`src/rtl/iir8_pkg.sv`:
```
// Shared types and address decode for the iir8 coefficient sequencer.
package iir8_pkg;

  localparam int DEF_COEFF_BITS = 18;

  typedef enum logic [1:0] {
    ST_RUN   = 2'd0,
    ST_SWAP  = 2'd1,
    ST_FLUSH = 2'd2
  } seq_state_e;

  // Address layout is {stage, sel}; sel 0 selects b1, 1 selects b2.
  function automatic int unsigned stage_of(input int unsigned addr);
    return addr >> 1;
  endfunction

  function automatic logic sel_of(input int unsigned addr);
    return addr[0];
  endfunction

endpackage

```
`src/rtl/iir8_coeff_sequencer_if.sv`:
```
// Host-side shadow write and commit bus of the iir8 coefficient sequencer.
interface iir8_coeff_sequencer_if #(
  parameter int AW         = 3,
  parameter int COEFF_BITS = 18
);
  logic                  wr_valid;
  logic                  wr_ready;
  logic [AW-1:0]         wr_addr;
  logic [COEFF_BITS-1:0] wr_data;
  logic                  commit;

  modport master (output wr_valid, wr_addr, wr_data, commit, input wr_ready);
  modport slave  (input wr_valid, wr_addr, wr_data, commit, output wr_ready);
endinterface

```
`src/rtl/iir8_coeff_bank.sv`:
```
// NSTAGES x {b1, b2} coefficient register bank: single-word write port plus bulk load.
module iir8_coeff_bank #(
  parameter int NSTAGES    = 4,
  parameter int COEFF_BITS = 18
) (
  input  logic                          clk_i,
  input  logic                          rst_i,
  input  logic                          we_i,
  input  int unsigned                   stage_i,
  input  logic                          sel_i,
  input  logic [COEFF_BITS-1:0]         data_i,
  input  logic                          load_i,
  input  logic [NSTAGES*COEFF_BITS-1:0] load1_i,
  input  logic [NSTAGES*COEFF_BITS-1:0] load2_i,
  output logic [NSTAGES*COEFF_BITS-1:0] coeff1_o,
  output logic [NSTAGES*COEFF_BITS-1:0] coeff2_o
);
  logic [NSTAGES*COEFF_BITS-1:0] c1_q, c2_q;

  always_ff @(posedge clk_i) begin
    if (rst_i) begin
      c1_q <= '0;
      c2_q <= '0;
    end else if (load_i) begin
      c1_q <= load1_i;
      c2_q <= load2_i;
    end else if (we_i) begin
      if (sel_i) c2_q[stage_i*COEFF_BITS +: COEFF_BITS] <= data_i;
      else       c1_q[stage_i*COEFF_BITS +: COEFF_BITS] <= data_i;
    end
  end

  assign coeff1_o = c1_q;
  assign coeff2_o = c2_q;
endmodule

```
`src/rtl/iir8_coeff_sequencer.sv`:
```
// Shadow/active coefficient banks with swap-and-flush sequencing of the DSP P-register reset.
// Optional readback port enabled by defining IIR8_COEFF_READBACK_EN.
//
// state | meaning
// RUN   | DSPs running on the active bank, commits start a swap
// SWAP  | one cycle; active bank loads from shadow on the closing edge
// FLUSH | dsp_rst held FLUSH_CYCLES cycles to drain the chain
module iir8_coeff_sequencer
  import iir8_pkg::*;
#(
  parameter int NSTAGES      = 4,
  parameter int COEFF_BITS   = DEF_COEFF_BITS,
  parameter int FLUSH_CYCLES = 8,
  localparam int AW          = $clog2(2*NSTAGES)
) (
  input  logic                          clk_i,
  input  logic                          rst_i,
  iir8_coeff_sequencer_if.slave         bus,
  output logic                          commit_busy_o,
  output logic                          wr_err_o,
  output logic [NSTAGES*COEFF_BITS-1:0] coeff1_out_o,
  output logic [NSTAGES*COEFF_BITS-1:0] coeff2_out_o,
  output logic                          dsp_rst_o,
  output logic                          running_o,
  output logic [15:0]                   update_count_o
`ifdef IIR8_COEFF_READBACK_EN
  ,
  input  logic [AW-1:0]                 rd_addr_i,
  input  logic                          rd_bank_i,
  output logic [COEFF_BITS-1:0]         rd_data_o
`endif
);
  localparam int CW = (FLUSH_CYCLES > 1) ? $clog2(FLUSH_CYCLES) : 1;
  localparam int unsigned NADDR = 2 * NSTAGES;
  localparam logic [CW-1:0] CNT_INIT = CW'(FLUSH_CYCLES - 1);

  seq_state_e    state_q, state_d;
  logic [CW-1:0] cnt_q, cnt_d;
  logic          pending_q, pending_d;
  logic          after_swap_q, after_swap_d;
  logic [15:0]   update_count_q, update_count_d;
  logic          wr_err_q, wr_ready_q, dsp_rst_q, running_q, commit_busy_q;
  logic          load, wr_fire, addr_ok;

  logic [NSTAGES*COEFF_BITS-1:0] sh1, sh2, act1, act2;

  assign wr_fire = bus.wr_valid && wr_ready_q;
  assign addr_ok = 32'(bus.wr_addr) < NADDR;

  iir8_coeff_bank #(.NSTAGES(NSTAGES), .COEFF_BITS(COEFF_BITS)) u_shadow (
    .clk_i   (clk_i),
    .rst_i   (rst_i),
    .we_i    (wr_fire && addr_ok),
    .stage_i (stage_of(32'(bus.wr_addr))),
    .sel_i   (sel_of(32'(bus.wr_addr))),
    .data_i  (bus.wr_data),
    .load_i  (1'b0),
    .load1_i ('0),
    .load2_i ('0),
    .coeff1_o(sh1),
    .coeff2_o(sh2)
  );

  iir8_coeff_bank #(.NSTAGES(NSTAGES), .COEFF_BITS(COEFF_BITS)) u_active (
    .clk_i   (clk_i),
    .rst_i   (rst_i),
    .we_i    (1'b0),
    .stage_i (0),
    .sel_i   (1'b0),
    .data_i  ('0),
    .load_i  (load),
    .load1_i (sh1),
    .load2_i (sh2),
    .coeff1_o(act1),
    .coeff2_o(act2)
  );

  always_comb begin
    state_d        = state_q;
    cnt_d          = cnt_q;
    pending_d      = pending_q;
    after_swap_d   = after_swap_q;
    update_count_d = update_count_q;
    load           = 1'b0;
    unique case (state_q)
      ST_RUN: begin
        if (bus.commit) state_d = ST_SWAP;
      end
      ST_SWAP: begin
        load         = 1'b1;
        state_d      = ST_FLUSH;
        cnt_d        = CNT_INIT;
        after_swap_d = 1'b1;
        if (bus.commit) pending_d = 1'b1;
      end
      ST_FLUSH: begin
        if (bus.commit) pending_d = 1'b1;
        if (cnt_q == '0) begin
          // The power-on flush did not follow a swap and is not counted.
          if (after_swap_q) update_count_d = update_count_q + 16'd1;
          after_swap_d = 1'b0;
          if (pending_q || bus.commit) begin
            state_d   = ST_SWAP;
            pending_d = 1'b0;
          end else begin
            state_d = ST_RUN;
          end
        end else begin
          cnt_d = cnt_q - 1'b1;
        end
      end
      default: state_d = ST_FLUSH;
    endcase
  end

  always_ff @(posedge clk_i) begin
    if (rst_i) begin
      state_q        <= ST_FLUSH;
      cnt_q          <= CNT_INIT;
      pending_q      <= 1'b0;
      after_swap_q   <= 1'b0;
      update_count_q <= '0;
      wr_err_q       <= 1'b0;
      wr_ready_q     <= 1'b1;
      dsp_rst_q      <= 1'b1;
      running_q      <= 1'b0;
      commit_busy_q  <= 1'b1;
    end else begin
      state_q        <= state_d;
      cnt_q          <= cnt_d;
      pending_q      <= pending_d;
      after_swap_q   <= after_swap_d;
      update_count_q <= update_count_d;
      wr_err_q       <= wr_err_q | (wr_fire && !addr_ok);
      wr_ready_q     <= (state_d != ST_SWAP);
      dsp_rst_q      <= (state_d != ST_RUN);
      running_q      <= (state_d == ST_RUN);
      commit_busy_q  <= (state_d != ST_RUN) || pending_d;
    end
  end

  assign bus.wr_ready   = wr_ready_q;
  assign commit_busy_o  = commit_busy_q;
  assign wr_err_o       = wr_err_q;
  assign coeff1_out_o   = act1;
  assign coeff2_out_o   = act2;
  assign dsp_rst_o      = dsp_rst_q;
  assign running_o      = running_q;
  assign update_count_o = update_count_q;

`ifdef IIR8_COEFF_READBACK_EN
  logic [COEFF_BITS-1:0]         rd_data_q, rd_data_d;
  logic [NSTAGES*COEFF_BITS-1:0] rd_src;
  int unsigned                   rd_stage;

  always_comb begin
    rd_data_d = '0;
    rd_stage  = stage_of(32'(rd_addr_i));
    if (rd_bank_i) rd_src = sel_of(32'(rd_addr_i)) ? act2 : act1;
    else           rd_src = sel_of(32'(rd_addr_i)) ? sh2 : sh1;
    if (32'(rd_addr_i) < NADDR) rd_data_d = rd_src[rd_stage*COEFF_BITS +: COEFF_BITS];
  end

  always_ff @(posedge clk_i) begin
    if (rst_i) rd_data_q <= '0;
    else       rd_data_q <= rd_data_d;
  end

  assign rd_data_o = rd_data_q;
`endif
endmodule

```
`src/flat_wrapper.sv`:
```
// flat-port wrapper written by rule: the top's interface ports become plain ports
module iir8_coeff_sequencer_flat import iir8_pkg::*;
#(
  parameter int NSTAGES      = 4,
  parameter int COEFF_BITS   = DEF_COEFF_BITS,
  parameter int FLUSH_CYCLES = 8,
  localparam int AW          = $clog2(2*NSTAGES)
)
  (clk_i, rst_i, commit_busy_o, wr_err_o, coeff1_out_o, coeff2_out_o, dsp_rst_o, running_o, update_count_o, bus_wr_valid, bus_wr_addr, bus_wr_data, bus_commit, bus_wr_ready);
  iir8_coeff_sequencer_if #(.AW(($clog2(2*(3)))), .COEFF_BITS(COEFF_BITS)) bus_i ();
  input  logic clk_i;
  input  logic rst_i;
  output logic commit_busy_o;
  output logic wr_err_o;
  output logic [NSTAGES*COEFF_BITS-1:0] coeff1_out_o;
  output logic [NSTAGES*COEFF_BITS-1:0] coeff2_out_o;
  output logic dsp_rst_o;
  output logic running_o;
  output logic [15:0] update_count_o;
  input wire logic [$bits(bus_i.wr_valid)-1:0] bus_wr_valid;
  input wire logic [$bits(bus_i.wr_addr)-1:0] bus_wr_addr;
  input wire logic [$bits(bus_i.wr_data)-1:0] bus_wr_data;
  input wire logic [$bits(bus_i.commit)-1:0] bus_commit;
  output wire logic [$bits(bus_i.wr_ready)-1:0] bus_wr_ready;
  assign bus_i.wr_valid = bus_wr_valid;
  assign bus_i.wr_addr = bus_wr_addr;
  assign bus_i.wr_data = bus_wr_data;
  assign bus_i.commit = bus_commit;
  assign bus_wr_ready = bus_i.wr_ready;
  iir8_coeff_sequencer #(.NSTAGES(NSTAGES), .COEFF_BITS(COEFF_BITS), .FLUSH_CYCLES(FLUSH_CYCLES)) u_core (.clk_i(clk_i), .rst_i(rst_i), .bus(bus_i), .commit_busy_o(commit_busy_o), .wr_err_o(wr_err_o), .coeff1_out_o(coeff1_out_o), .coeff2_out_o(coeff2_out_o), .dsp_rst_o(dsp_rst_o), .running_o(running_o), .update_count_o(update_count_o));
endmodule
```
`config.mk`:
```
export PLATFORM = ihp-sg13g2
export DESIGN_NAME = iir8_coeff_sequencer_flat
export DESIGN_NICKNAME = d
export VERILOG_FILES = /design/src/rtl/iir8_pkg.sv /design/src/rtl/iir8_coeff_sequencer_if.sv /design/src/rtl/iir8_coeff_bank.sv /design/src/rtl/iir8_coeff_sequencer.sv /design/src/flat_wrapper.sv
export SDC_FILE = /design/constraint.sdc
export NUM_CORES = 1
export LEC_CHECK = 0
export ABC_AREA = 1
export BUFFER_PORTS_ARGS = -buffer_cell sg13g2_buf_2
export CAP_MARGIN = 5
export CORE_MARGIN = 25
export CORE_UTILIZATION = 55
export CTS_BUF_LIST = sg13g2_buf_2 sg13g2_buf_4 sg13g2_buf_8
export CTS_CLUSTER_SIZE = 8
export DETAILED_ROUTE_END_ITERATION = 8
export MAX_ROUTING_LAYER = Metal4
export PLACE_DENSITY = 0.91
export SLEW_MARGIN = 10
export SYNTH_ARGS = -nofsm -noshare
export SYNTH_HDL_FRONTEND = slang
export SYNTH_SLANG_ARGS = --single-unit
```
`constraint.sdc`:
```
create_clock -name clk_i -period 3.79 [get_ports clk_i]
set_input_delay 0.379 -clock clk_i [delete_from_list [all_inputs] [get_ports clk_i]]
set_output_delay 0.379 -clock clk_i [all_outputs]
set_load 0.05 [all_outputs]
```
After elaboration in Yosys (flattened, before gate mapping)
Cells that the tools add are included.

Register bits: 315. Bits of input ports: 25. Output and inout port bits: 165. Logic and storage cells: 53.

Add/sub/neg operators: 3. Multiply operators: 1. Equality and inequality tests: 5. Shifts and indexed selects: 2. Mux-type cells: 15. Bitwise gates (word level): 1. Reduce and logical (&&, ||, !) cells: 13.

Operators by type and width (number): $bwmux W72 (2); $shift A18 B34 Y72 const A (1); $shiftx A18 B34 Y72 (1); $neg A7 Y34 (1); $add A16 B1 Y16 const B (1); $reduce_and A2 Y1 (4); $mul A2 B4 Y6 const B (1); $mux W1 (6); $pmux W3 S2 (1); $logic_not A2 Y1 (2); $mux W2 (2); $ne A2 B1 Y1 const B (2); $pmux W1 S2 (2); $pmux W2 S2 (1); $reduce_bool A2 Y1 (2); $logic_not A3 Y1 (1); $mux W3 (1); $reduce_and A3 Y1 (1); $sub A3 B1 Y3 const B (1); $eq A2 B1 Y1 const B (1); $eq A2 B2 Y1 const B (1); $logic_or A1 B1 Y1 (2); $ne A2 B2 Y1 const B (1); $logic_and A1 B1 Y1 (1); $not A1 Y1 (1).

Depth between registers and ports, before layout
Gate-level depths: netlist (run 1).

Depth after elaboration: 6. Gate-level depth with buffers: 10. Depth with buffers taken out: 10.

Cells and area by module
Synthesis (run 1) repeated with hierarchy kept, for this count alone.

Cells, all modules: 4107. Area total of the unflattened synthesis: 48265.8 um2.

Modules (own cells, without submodules): iir8_coeff_bank (u_core.u_shadow) (times used 1, cells each 2000, area each 23192.8 um2, seq. area each 7054.4 um2); iir8_coeff_bank (u_core.u_active) (times used 1, cells each 1967, area each 22845.1 um2, seq. area each 7054.4 um2); iir8_coeff_sequencer (times used 1, cells each 140, area each 2228.0 um2, seq. area each 1322.7 um2).

Least setup slack after synthesis (run 1)
Ideal clock, no wire load.

Path kind: register to register. From: register u_core.update_count_q[3], in the netlist u_core.update_count_o[3]. To: register u_core.update_count_q[15], in the netlist u_core.update_count_o[15]. Library setup time: 0.120 ns. Arrival: 1.356 ns. Setup slack: 2.315 ns. Stages on the path, launching flop included: 10. Clock period less this slack: 1.475 ns. Cells stage by stage: dfrbpq_1 -> nand3_1 -> nor2_1 -> nand4_1 -> nor3_2 -> nand3_1 -> nor3_2 -> nand2_2 -> nand2b_2 -> nor2b_2.

Word-level cells in the longest chain between the ends: 1.

Ends and longest elaborated chain: from (decl) (RTL line iir8_coeff_sequencer.sv:41) `logic [15:0] update_count_q, update_count_d;`; from (signal assigned) (RTL line iir8_coeff_sequencer.sv:133) `update_count_q <= update_count_d;`; $add A16 B1 Y16 (RTL line iir8_coeff_sequencer.sv:100) `if (after_swap_q) update_count_d = update_count_q + 16'd1;`.

No other way between the ends. A chain may end at the register's enable or synchronous reset.

Final worst setup path (run 1)
From: register u_core.state_q[0]. To: register u_core.u_active.c1_q[22], in the netlist u_core.u_active.coeff1_o[22].

Word-level cells in the longest chain between the ends: 2.

Ends and longest elaborated chain: from (decl) (RTL line iir8_coeff_sequencer.sv:37) `seq_state_e state_q, state_d;`; from (signal assigned) (RTL line iir8_coeff_sequencer.sv:129) `state_q <= state_d;`; $eq A2 B1 Y1 (RTL line iir8_coeff_sequencer.sv:85) `unique case (state_q)`; $mux W1 (RTL line iir8_coeff_sequencer.sv:85); to (signal assigned) (RTL line iir8_coeff_bank.sv:25) `c1_q <= load1_i;`; to (signal, indexed assignment) (RTL line iir8_coeff_bank.sv:29) `else c1_q[stage_i*COEFF_BITS +: COEFF_BITS] <= data_i;`; to (decl) (RTL line iir8_coeff_bank.sv:18) `logic [NSTAGES*COEFF_BITS-1:0] c1_q, c2_q;`.

No other way between the ends.

==> summary.txt, run 1 <==
Final layout
  – Layout cell share with drive strength beyond 1: 0.134
  – Most frequent cells in the layout: 315 x dfrbpq_1, 315 x tiehi, 291 x o21ai_1, 290 x a21oi_1, 188 x buf_2
  – Layout area overhead: 23.2%
  – Layout Nets: between 1500 and 2000
  – Fin area: roughly 29000 µm²
  – Inserted Diodes: 0

Min path
  – Hold WC Path Type: in -> reg
  – Hold endpoint: u_core.after_swap_q
  – Hold path start: rst_i
  – Worst hold stages: 2

Logic synthesis
  – Area leader, netlist: dfrbpq_1
  – Post-Syn Area: roughly 23000 µm²
  – Yosys top cell area share: 0.664
  – YS warnings: 1
  – Synth Instances: ~1300
  – Yosys cell types: 23
  – Register area share after synthesis: 0.664
  – Synthesized area per cell: 18.3 µm²
  – Largest cells by area after synthesis: dfrbpq_1 66%, o21ai_1 11%, a21oi_1 11%
  – Yosys reg bits: 315

Drt
  – First drt pass iteration count: 5
  – DR WL Metal4: around 3400 µm
  – Remaining antenna violation count: 0
  – Drt wl/cell: 27.3 µm
  – Vias: roughly 11000
  – Starting DRT DRC Count: ~800
  – Residual DRC: 0
  – Wl on Metal2: 27300 µm
  – Metal3 wire length: 20100 µm
  – DRT Wirelength: between 50000 and 60000 µm
  – Via density: approximately 5.7

CTS
  – Hold buffers post-CTS: 0
  – H-tree Lvls: 3
  – Clock Sinks: 315
  – Root buffer cell: buf_8
  – Clock Latency Late Sink: just under 0.3 ns
  – Post_cts resized: 0
  – Worst-path clk slew: approximately 0.030 ns
  – CTS tree: done
  – Max Root-Sink Buffers: 3
  – Setup Fix Bufs, Post-CTS: 0
  – Total CTS buffers: a little under 50

Power and ir drop
  – Peak supply drop: about 3.2 mV
  – Pwr/cell area: 228 nW/µm²
  – Total Power: around 6500 µW
  – Leak: 0.948 µW

Timing
  – Fmax: roughly 0.54 GHz
  – Finish-stage setup viols: 0
  – Setup WS post-layout: approximately 1.9 ns
  – Min cycle time layout: 1.86 ns
  – Max-slew headroom: 0.864
  – RSZ-0062 raised after global routing: no
  – Max-fanout violation count: 0
  – Tcrit/Tclk final: 0.490
  – Final Max Tran Viols: 0
  – Worst slew pin tran: roughly 0.34 ns
  – Final Hold Viols: 0
  – Setup TNS: 0 ns
  – Clock Skew: around 0.011 ns

Worst setup path
  – Worst R2R End: u_core.u_active.coeff1_o[22]
  – Startpoint Class: flop
  – Reg-to-reg startpoint: u_core.state_q[0]
  – Reg-to-reg slack, setup: about 1.9 ns
  – CP Max Fanout: 8
  – Setup CP Type: reg -> reg
  – CP endpoint kind: flop
  – Worst EP arrival: between 2 and 2.5 ns
  – R2R depth: 9
  – Worst Path Required: 3.94 ns

Placement
  – Post-place setup slack: between 1.5 and 2 ns
  – Port Buffers: around 190
  – Routability congestion estimate: 0.662
  – Placed instance area: 27500 µm²
  – HPWL Detailed: 39500 µm

Global route
  – GRT Residual Overflow: 0
  – Total track usage: 0.140
  – First-pass GRT wire length: about 77000 µm
  – Antenna violations before repair: 0
  – Number of global-route vias before repair: 10700
  – Pin count of the biggest net entering global routing: 9

Die
  – Tap Count: 0
  – Die height: between 200 and 300 µm
  – Die Area: roughly 65000 µm²
  – Std cell rows: 53
  – Die W: 256 µm
  – IO Pins: 190
  – Core Region: just over 40000 µm²
  – Starting Density: 0.566

Flow run
  – # Max-Cap Violations: 0

Outcome
  – Outcome: finished clean
-- worst max path at each step --
stage	startpoint	to	slack [ns]	cells after the start
3_3_place_gp	rst_i	u_core.u_shadow.coeff1_o[22]	2.03	9
2_1_floorplan	u_core.update_count_o[3]	u_core.update_count_o[15]	2.31	9
5_1_grt	u_core.state_q[0]	u_core.u_active.coeff1_o[22]	1.75	9
6_report	u_core.state_q[0]	u_core.u_active.coeff1_o[22]	1.93	9
3_5_place_dp	rst_i	u_core.u_active.coeff2_o[32]	1.93	9
4_1_cts	u_core.state_q[0]	u_core.u_active.coeff1_o[22]	1.92	9
-- through the flow --
| stage | hold slack [ns] | utilization | cells |
|---|---|---|---|
| floorplan | 0.267 | - | 1585 |
| global placement | 0.275 | 0.669 | 1807 |
| detailed placement | 0.280 | 0.669 | 1807 |
| CTS | 0.251 | 0.697 | 1857 |
| global route | 0.249 | 0.697 | 1857 |
| finish | 0.265 | 0.697 | 1857 |
-- routing by layer --
metal,vias up,part of all wire,GRT usage
Metal5,-,0,-
Metal4,0,0.067,0.0109
Metal3,414,0.40,0.143
Metal2,4794,0.54,0.267
Metal1,5367,-,-
-- power breakdown --
group	switching (µW)	internal [µW]	total [µW]
clock	795	956	1750
sequential	15.2	4560	4570
combinational	159	42.1	202
total	969	5550	6520
-- sequential cells by signal (all words and copies together) (netlist names), 2 cells and up --
| name | flops |
|---|---|
| u_core.update_count_o | 16 |
| u_core.u_active.coeff1_o | 72 |
| u_core.u_shadow.coeff2_o | 72 |
| u_core.u_shadow.coeff1_o | 72 |
| u_core.state_q | 2 |
| u_core.u_active.coeff2_o | 72 |
| u_core.cnt_q | 3 |
-- Yosys cell counts --
cell / n
inv_1: 183
nand2_1: 16
nor2_2: 2
nand3b_1: 2
nand2_2: 3
and2_1: 4
dfrbpq_1: 315
inv_2: 1
o21ai_1: 291
a21oi_1: 290
nand2b_2: 1
buf_1: 99
tiehi: 1
nor2b_2: 1
nor2b_1: 6
nand3_1: 4
nor2_1: 25
nor3_1: 17
nor3_2: 3
nand4_1: 2
tielo: 1
a22oi_1: 2
nand2b_1: 2
-- layout make-up --
type | instances | area (µm²)
flip-flops and latches | 315 | 15400
fillers | 1816 | 12400
multi-input cells | 671 | 6070
repair buffers | 321 | 2670
tie cells | 316 | 2290
clock buffers | 49 | 1160
inverters | 184 | 1000
clock inverters | 1 | 10.9
-- cell families after synthesis --
logic type | synth area share
compound gates | 0.228
buf+inv | 0.0741
flops | 0.664
simple gates | 0.0333
other cells | 0.000625
-- worst max-delay path: stages (launching register included) --
cell and delay [ns]:
dfrbpq_1 0.18, inv_2 0.05, nor2_1 0.27, buf_1 0.23, buf_1 0.20, buf_1 0.21
buf_1 0.20, buf_1 0.19, o21ai_1 0.08, a21oi_1 0.08
(Power assumes the default switching activity.)
==> inputs of run 2 (changes only) <==
Settings changed: CORE_UTILIZATION 55 to 52, PLACE_DENSITY 0.91 to 0.9.
Clock period 3.79 ns to 1.6 ns, I/O delays scaled along.
==> run 2 against run 1 <==
Net effect:
- count of clock-buffer cells in the layout did not move
- global-route usage down 0.51 points
- sequential share of layout area is 0.90 points lower
- hold slack got worse by 0.19 ns
- flip-flop and latch count unchanged
- first-iteration DRC count rose by 16%
- worst setup slack worse by 1.9 ns
- cell count increased by 2.5%
- final area grew 1.7%
- total power grew 140%
- maximum frequency is 20% higher
- utilization fell by 3.3 points
==> summary.txt, run 2 (same netlist as run 1, synthesis figures left out) <==
Outcome
  – Outcome: finished clean

Final layout
  – Most frequent cells in the layout: 315 x tiehi, 314 x dfrbpq_1, 291 x o21ai_1, 290 x a21oi_1, 198 x buf_2
  – Layout area overhead: 25.3%
  – Inserted Diodes: 0 (unchanged)
  – Layout cell share with drive strength beyond 1: 0.142 (+0.00832)
  – Most common cell after layout, fill and taps aside: tiehi
  – Final core occ: 0.665 (-0.0326)
  – Layout Nets: 1929 (+2.4%)

Placement
  – HPWL Detailed: 40200 µm (+1.9%)
  – Routability congestion estimate: 0.675 (+2.0%)
  – Port Buffers: 188 (unchanged)

Die
  – Tap Count: 0 (unchanged)
  – IO Pins: 190 (unchanged)
  – Die height: 261 µm (+2.3%)
  – Die W: 261 µm (+2.3%)
  – Core Region: 43800 µm² (+6.7%)
  – Die Area: 68300 µm² (+4.6%)
  – Std cell rows: 55 (+3.8%)
  – Starting Density: 0.530 (-0.0355)

Power and ir drop
  – Net Sw Power: 2290 µW (+140%)
  – Leak: 1.08 µW (+14%)
  – Clock Power Share: 0.267 (about the same)
  – Switching Share: 0.148 (-0.000244)
  – Cell Int Power: 13200 µW (+140%)
  – Pwr/cell area: 531 nW/µm² (+130%)
  – Flop pwr share: 0.700 (about the same)
  – Comb pwr share: 0.033 (+0.002)
  – Peak supply drop: 7.53 mV (+140%)

Drt
  – Starting DRT DRC Count: 930 (+16%)
  – First drt pass iteration count: 4 (-1)
  – Remaining antenna violation count: 0 (unchanged)
  – Via density: 5.60 (-1.7%)
  – Residual DRC: 0 (unchanged)
  – DRT Wirelength: 51800 µm (+1.9%)
  – Vias: 10700 (+0.74%)
  – Drt wl/cell: 27.2 µm (-0.53%)

Worst setup path
  – Crit-path slowest cell: dfrbpq_2
  – Setup CP Type: reg -> reg
  – WP buf/inv: 2 (-4)
  – Worst R2R End: u_core.update_count_o[15]
  – Worst Path Required: 1.76 ns (-2.18 ns)
  – CP startpoint: u_core.cnt_q[0]
  – Critical Path Sink: u_core.update_count_o[15]
  – CP delay by family, top: simple AND/OR/NAND/NOR gates
  – Reg-to-reg slack, setup: 0.06 ns (-1.88 ns)
  – Slowest stage delay, CP: 0.20 ns (-0.07 ns)
  – R2R depth: 12 (+3)
  – CP Max Fanout: 4 (-4)
  – Startpoint Class: flop
  – Worst EP arrival: 1.71 ns (-0.30 ns)
  – CP endpoint kind: flop
  – Reg-to-reg startpoint: u_core.cnt_q[0]
  – Most used cell, CP: nor3_2
  – Critical-path cell list: nor2_2 -> nand2_2 -> nor3_2 -> nand4_1 -> buf_2 -> nor3_2 -> nand3_1 -> buf_4 -> nor3_2 -> nand2_2 -> nand2b_2 -> nor2b_2
  – CP Depth: 12 (+3)

Timing
  – Max-fanout violation count: 0 (unchanged)
  – Final Hold Viols: 0 (unchanged)
  – Worst slew pin tran: 0.284 ns (-0.0556 ns)
  – Final Max Tran Viols: 0 (unchanged)
  – Clock Skew: 0.00901 ns (-0.00154 ns)
  – Min Hold Slack: 0.0712 ns (-0.193 ns)
  – Finish-stage setup viols: 0 (unchanged)
  – Max-slew headroom: 0.887 (+0.0222)
  – Setup TNS: 0 ns (unchanged)
  – Fmax: 0.648 GHz (+20%)
  – Tcrit/Tclk final: 0.964 (+0.475)
  – Min cycle time layout: 1.54 ns (-0.312 ns)

Global route
  – First-pass GRT wire length: 77400 µm (+1.1%)
  – Metal4 GRT Util: 0.00868 (-0.00226)
  – Total track usage: 0.135 (-0.00507)
  – GR Layer Usage Metal3: 0.135 (-0.00793)
  – Antenna violations before repair: 0 (unchanged)
  – GRT Residual Overflow: 0 (unchanged)
  – Number of global-route vias before repair: 10500 (-1.4%)
  – Pin count of the biggest net entering global routing: 9 (unchanged)
  – Layer with the highest usage: Metal2
  – GRT Metal2 Usage: 0.263 (-0.00426)

Flow run
  – # Max-Cap Violations: 0 (unchanged)

CTS
  – Worst-path clk slew: 0.03 ns (about the same)
  – CTS tree: done
  – Root buffer cell: buf_8
  – H-tree Lvls: 3 (unchanged)
  – Max Root-Sink Buffers: 3 (unchanged)
  – Clock Latency Late Sink: 0.28 ns (about the same)
  – Hold buffers post-CTS: 0 (unchanged)
  – Clock Sinks: 315 (unchanged)
  – Total CTS buffers: 49 (unchanged)

Min path
  – Hold path start: rst_i
  – Hold WC Path Type: in -> reg
## run 2: worst register-to-register path, stage by stage (launching register included)
cell and delay (ns):
dfrbpq_2 0.20, nor2_2 0.08, nand2_2 0.07, nor3_2 0.14, nand4_1 0.13, buf_2 0.12
nor3_2 0.12, nand3_1 0.11, buf_4 0.10, nor3_2 0.15, nand2_2 0.08, nand2b_2 0.04
nor2b_2 0.09
## run 2: worst min-delay path by stage
stage,slack [ns],depth (start not counted),to
after global placement,0.28,2,u_core.u_active.coeff1_o[25]
final,0.07,2,u_core.update_count_o[5]
after detailed placement,0.28,2,u_core.u_active.coeff2_o[57]
after global routing,0.04,2,u_core.update_count_o[4]
after floorplan,0.27,2,u_core.u_active.coeff1_o[10]
after CTS,0.04,2,u_core.update_count_o[5]
## run 2: through the flow
stage | total power, µW | cell area (µm²) | worst slack, ns | instances
floorplan | 11200 | 25500 | 0.125 | 1585
global placement | 11400 | 27900 | 0.117 | 1844
detailed placement | 11400 | 27900 | 0.00130 | 1844
CTS | 15500 | 29100 | 0.0196 | 1895
global route | 15800 | 29100 | -0.0451 | 1903
finish | 15500 | 29100 | 0.0569 | 1903
## run 2: power by group through the flow
stage                     registers, µW  clock network (µW)  logic, µW
final                             10800                4140        506
after global routing              10800                4440        571
after CTS                         10800                4170        483
after detailed placement          10900                   0        479
after global placement            10900                   0        457
after floorplan                   10900                   0        286
## run 2: routing by layer
layer,wire length [µm],part of all wire
Metal5,0,0
Metal4,2950,0.057
Metal3,20000,0.39
Metal2,28800,0.56
## run 2: layout make-up
cell class,count,area [µm²]
Timing Repair Buffer,367,3160
Clock buffer,49,1160
Sequential cell,315,15400
Tie cell,316,2290
Inverter,184,1000
Multi-Input combinational cell,671,6070
Fill cell,2046,14700
Clock inverter,1,10.9
## run 2: timing repair
item | CTS | global route
resized for setup | 0 | 1
endpoints found under the setup margin | 1 | 4
setup buffers | 1 | 8
pin swaps | 1 | 6
==> inputs of run 3 (changes only) <==
Settings changed: MAX_ROUTING_LAYER Metal4 to not set.
==> run 3 against run 2 <==
Net effect:
- combinational power about the same
- hold slack got worse by 0.00084 ns
- highest routed layer is now Metal5
- global-route usage is 3.7 points lower
- maximum frequency decreased by 0.27%
- critical path depth unchanged
- largest power group unchanged
- first-iteration DRC count down 9.8%
==> summary.txt, run 3 (same netlist as run 1, synthesis figures left out) <==
Power and ir drop
  – Switching Share: 0.148 (-0.000366)
  – Peak supply drop: 7.53 mV (about the same)
  – Flop pwr share: 0.700 (about the same)
  – Comb pwr share: 0.033 (about the same)
  – Leak: 1.08 µW (about the same)
  – Net Sw Power: 2290 µW (-0.29%)
  – Pwr/cell area: 531 nW/µm² (about the same)
  – Clock Power Share: 0.267 (about the same)
  – Cell Int Power: 13200 µW (about the same)

Placement
  – Placed instance area: 27900 µm² (unchanged)
  – Port Buffers: 188 (unchanged)
  – Routability congestion estimate: 0.542 (-20%)
  – HPWL Detailed: 40200 µm (unchanged)

Worst setup path
  – Startpoint Class: flop
  – Crit-path slowest cell: dfrbpq_2
  – WP buf/inv: 2 (unchanged)
  – CP delay by family, top: simple AND/OR/NAND/NOR gates
  – CP Max Fanout: 4 (unchanged)
  – CP endpoint kind: flop
  – Setup CP Type: reg -> reg
  – Worst EP arrival: 1.71 ns (about the same)
  – Critical-path cell list: nor2_2 -> nand2_2 -> nor3_2 -> nand4_1 -> buf_2 -> nor3_2 -> nand3_1 -> buf_4 -> nor3_2 -> nand2_2 -> nand2b_2 -> nor2b_2
  – Slowest stage delay, CP: 0.20 ns (about the same)
  – Most used cell, CP: nor3_2
  – Worst Path Required: 1.76 ns (about the same)

Timing
  – Final Hold Viols: 0 (unchanged)
  – Clock Skew: 0.0110 ns (+0.00200 ns)
  – Min Hold Slack: 0.0704 ns (-0.000840 ns)
  – Finish-stage setup viols: 0 (unchanged)
  – Tcrit/Tclk final: 0.967 (+0.00262)
  – Max-slew headroom: 0.885 (-0.00165)
  – Min cycle time layout: 1.55 ns (+0.00419 ns)
  – Max-fanout violation count: 0 (unchanged)
  – Final Max Tran Viols: 0 (unchanged)
  – Fmax: 0.646 GHz (-0.27%)
  – Worst slew pin tran: 0.288 ns (+0.00413 ns)

Drt
  – Remaining antenna violation count: 0 (unchanged)
  – Drt wl/cell: 27.2 µm (about the same)
  – Starting DRT DRC Count: 839 (-9.8%)
  – Residual DRC: 0 (unchanged)
  – First drt pass iteration count: 4 (unchanged)
  – Vias: 10700 (+0.0094%)
  – DRT Wirelength: 51700 µm (about the same)
  – Via density: 5.60 (about the same)

Flow run
  – # Max-Cap Violations: 0 (unchanged)

CTS
  – Hold buffers post-CTS: 0 (unchanged)
  – CTS tree: done
  – Clock Latency Late Sink: 0.28 ns (about the same)
  – H-tree Lvls: 3 (unchanged)
  – Worst-path clk slew: 0.03 ns (about the same)
  – Max Root-Sink Buffers: 3 (unchanged)
  – Total CTS buffers: 49 (unchanged)
  – Clock Sinks: 315 (unchanged)
  – Root buffer cell: buf_8

Min path
  – Hold WC Path Type: in -> reg

Final layout
  – Area of the multi-input gates: 6070 µm² (unchanged)
  – Layout area overhead: 25.3% (unchanged)
  – Layout Nets: 1929 (unchanged)
  – Most frequent cells in the layout: 315 x tiehi, 314 x dfrbpq_1, 291 x o21ai_1, 290 x a21oi_1, 198 x buf_2
  – Fill cells: 2046 (unchanged)
  – Inserted Diodes: 0 (unchanged)
  – Fin area: 29100 µm² (unchanged)
  – Most common cell after layout, fill and taps aside: tiehi
  – Layout cell share with drive strength beyond 1: 0.142 (unchanged)
  – Seq. cell area: 15400 µm² (unchanged)

Die
  – Tap Count: 0 (unchanged)
  – IO Pins: 190 (unchanged)
  – Die Area: 68300 µm² (unchanged)
  – Die W: 261 µm (unchanged)
  – Std cell rows: 55 (unchanged)
  – Starting Density: 0.530 (unchanged)
  – Core Region: 43800 µm² (unchanged)
  – Die height: 261 µm (unchanged)

Global route
  – GRT Residual Overflow: 0 (unchanged)
  – Pin count of the biggest net entering global routing: 9 (unchanged)
  – Antenna violations before repair: 0 (unchanged)
  – Number of global-route vias before repair: 10400 (-0.59%)
  – Total track usage: 0.0979 (-0.0375)
  – First-pass GRT wire length: 77200 µm (-0.24%)

Outcome
  – Outcome: finished clean
[run 3: per-layer routing]
metal   share of wire  routed length (µm)  track usage
Metal5        0.00033                  17            0
Metal4          0.057                2930      0.00767
Metal3           0.39               20000        0.135
Metal2           0.56               28700        0.264
[run 3: power by group through the flow]
stage	clock network, µW	registers (µW)	logic (µW)
after detailed placement	0	10900	479
after global routing	4440	10800	571
after CTS	4170	10800	483
after floorplan	0	10900	286
final	4130	10800	507
after global placement	0	10900	457
[run 3: layout make-up]
class                           count  share of cell area
Sequential cell                   315               0.530
Tie cell                          316              0.0788
Clock buffer                       49              0.0397
Clock inverter                      1            0.000374
Timing Repair Buffer              367               0.108
Multi-Input combinational cell    671               0.208
Inverter                          184              0.0345
[run 3: worst register-to-register path, delay by kind of cell (launching register included)]
family / cells / stage delay [ns]
AND/OR/NAND/NOR: 10 / 1.01
flip-flops: 1 / 0.20
buffers and inverters: 2 / 0.22
[run 3: worst paths after layout]
kind                                start                      endpoint  slack [ns]  depth (start not counted)
min                                 rst_i      u_core.update_count_o[5]        0.07                          2
min reg2reg  u_core.u_shadow.coeff2_o[57]  u_core.u_active.coeff2_o[57]        0.29                          2
max                       u_core.cnt_q[0]     u_core.update_count_o[15]        0.05                         12
max reg2reg               u_core.cnt_q[0]     u_core.update_count_o[15]        0.05                         12
[run 3: metrics by stage]
stage               worst slack (ns)  setup TNS (ns)  utilization  instances  total power, µW
floorplan                      0.125               0            -       1585            11200
global placement               0.117               0        0.636       1844            11400
detailed placement           0.00130               0        0.636       1844            11400
CTS                           0.0196               0        0.663       1895            15500
global route                 -0.0525         -0.0637        0.665       1903            15800
finish                        0.0527               0        0.665       1903            15500
[run 3: timing repair]
action                     CTS  global route
setup buffers                1             8
pin swaps                    1             6
setup endpoints to repair    1             4
gates resized for setup      0             1
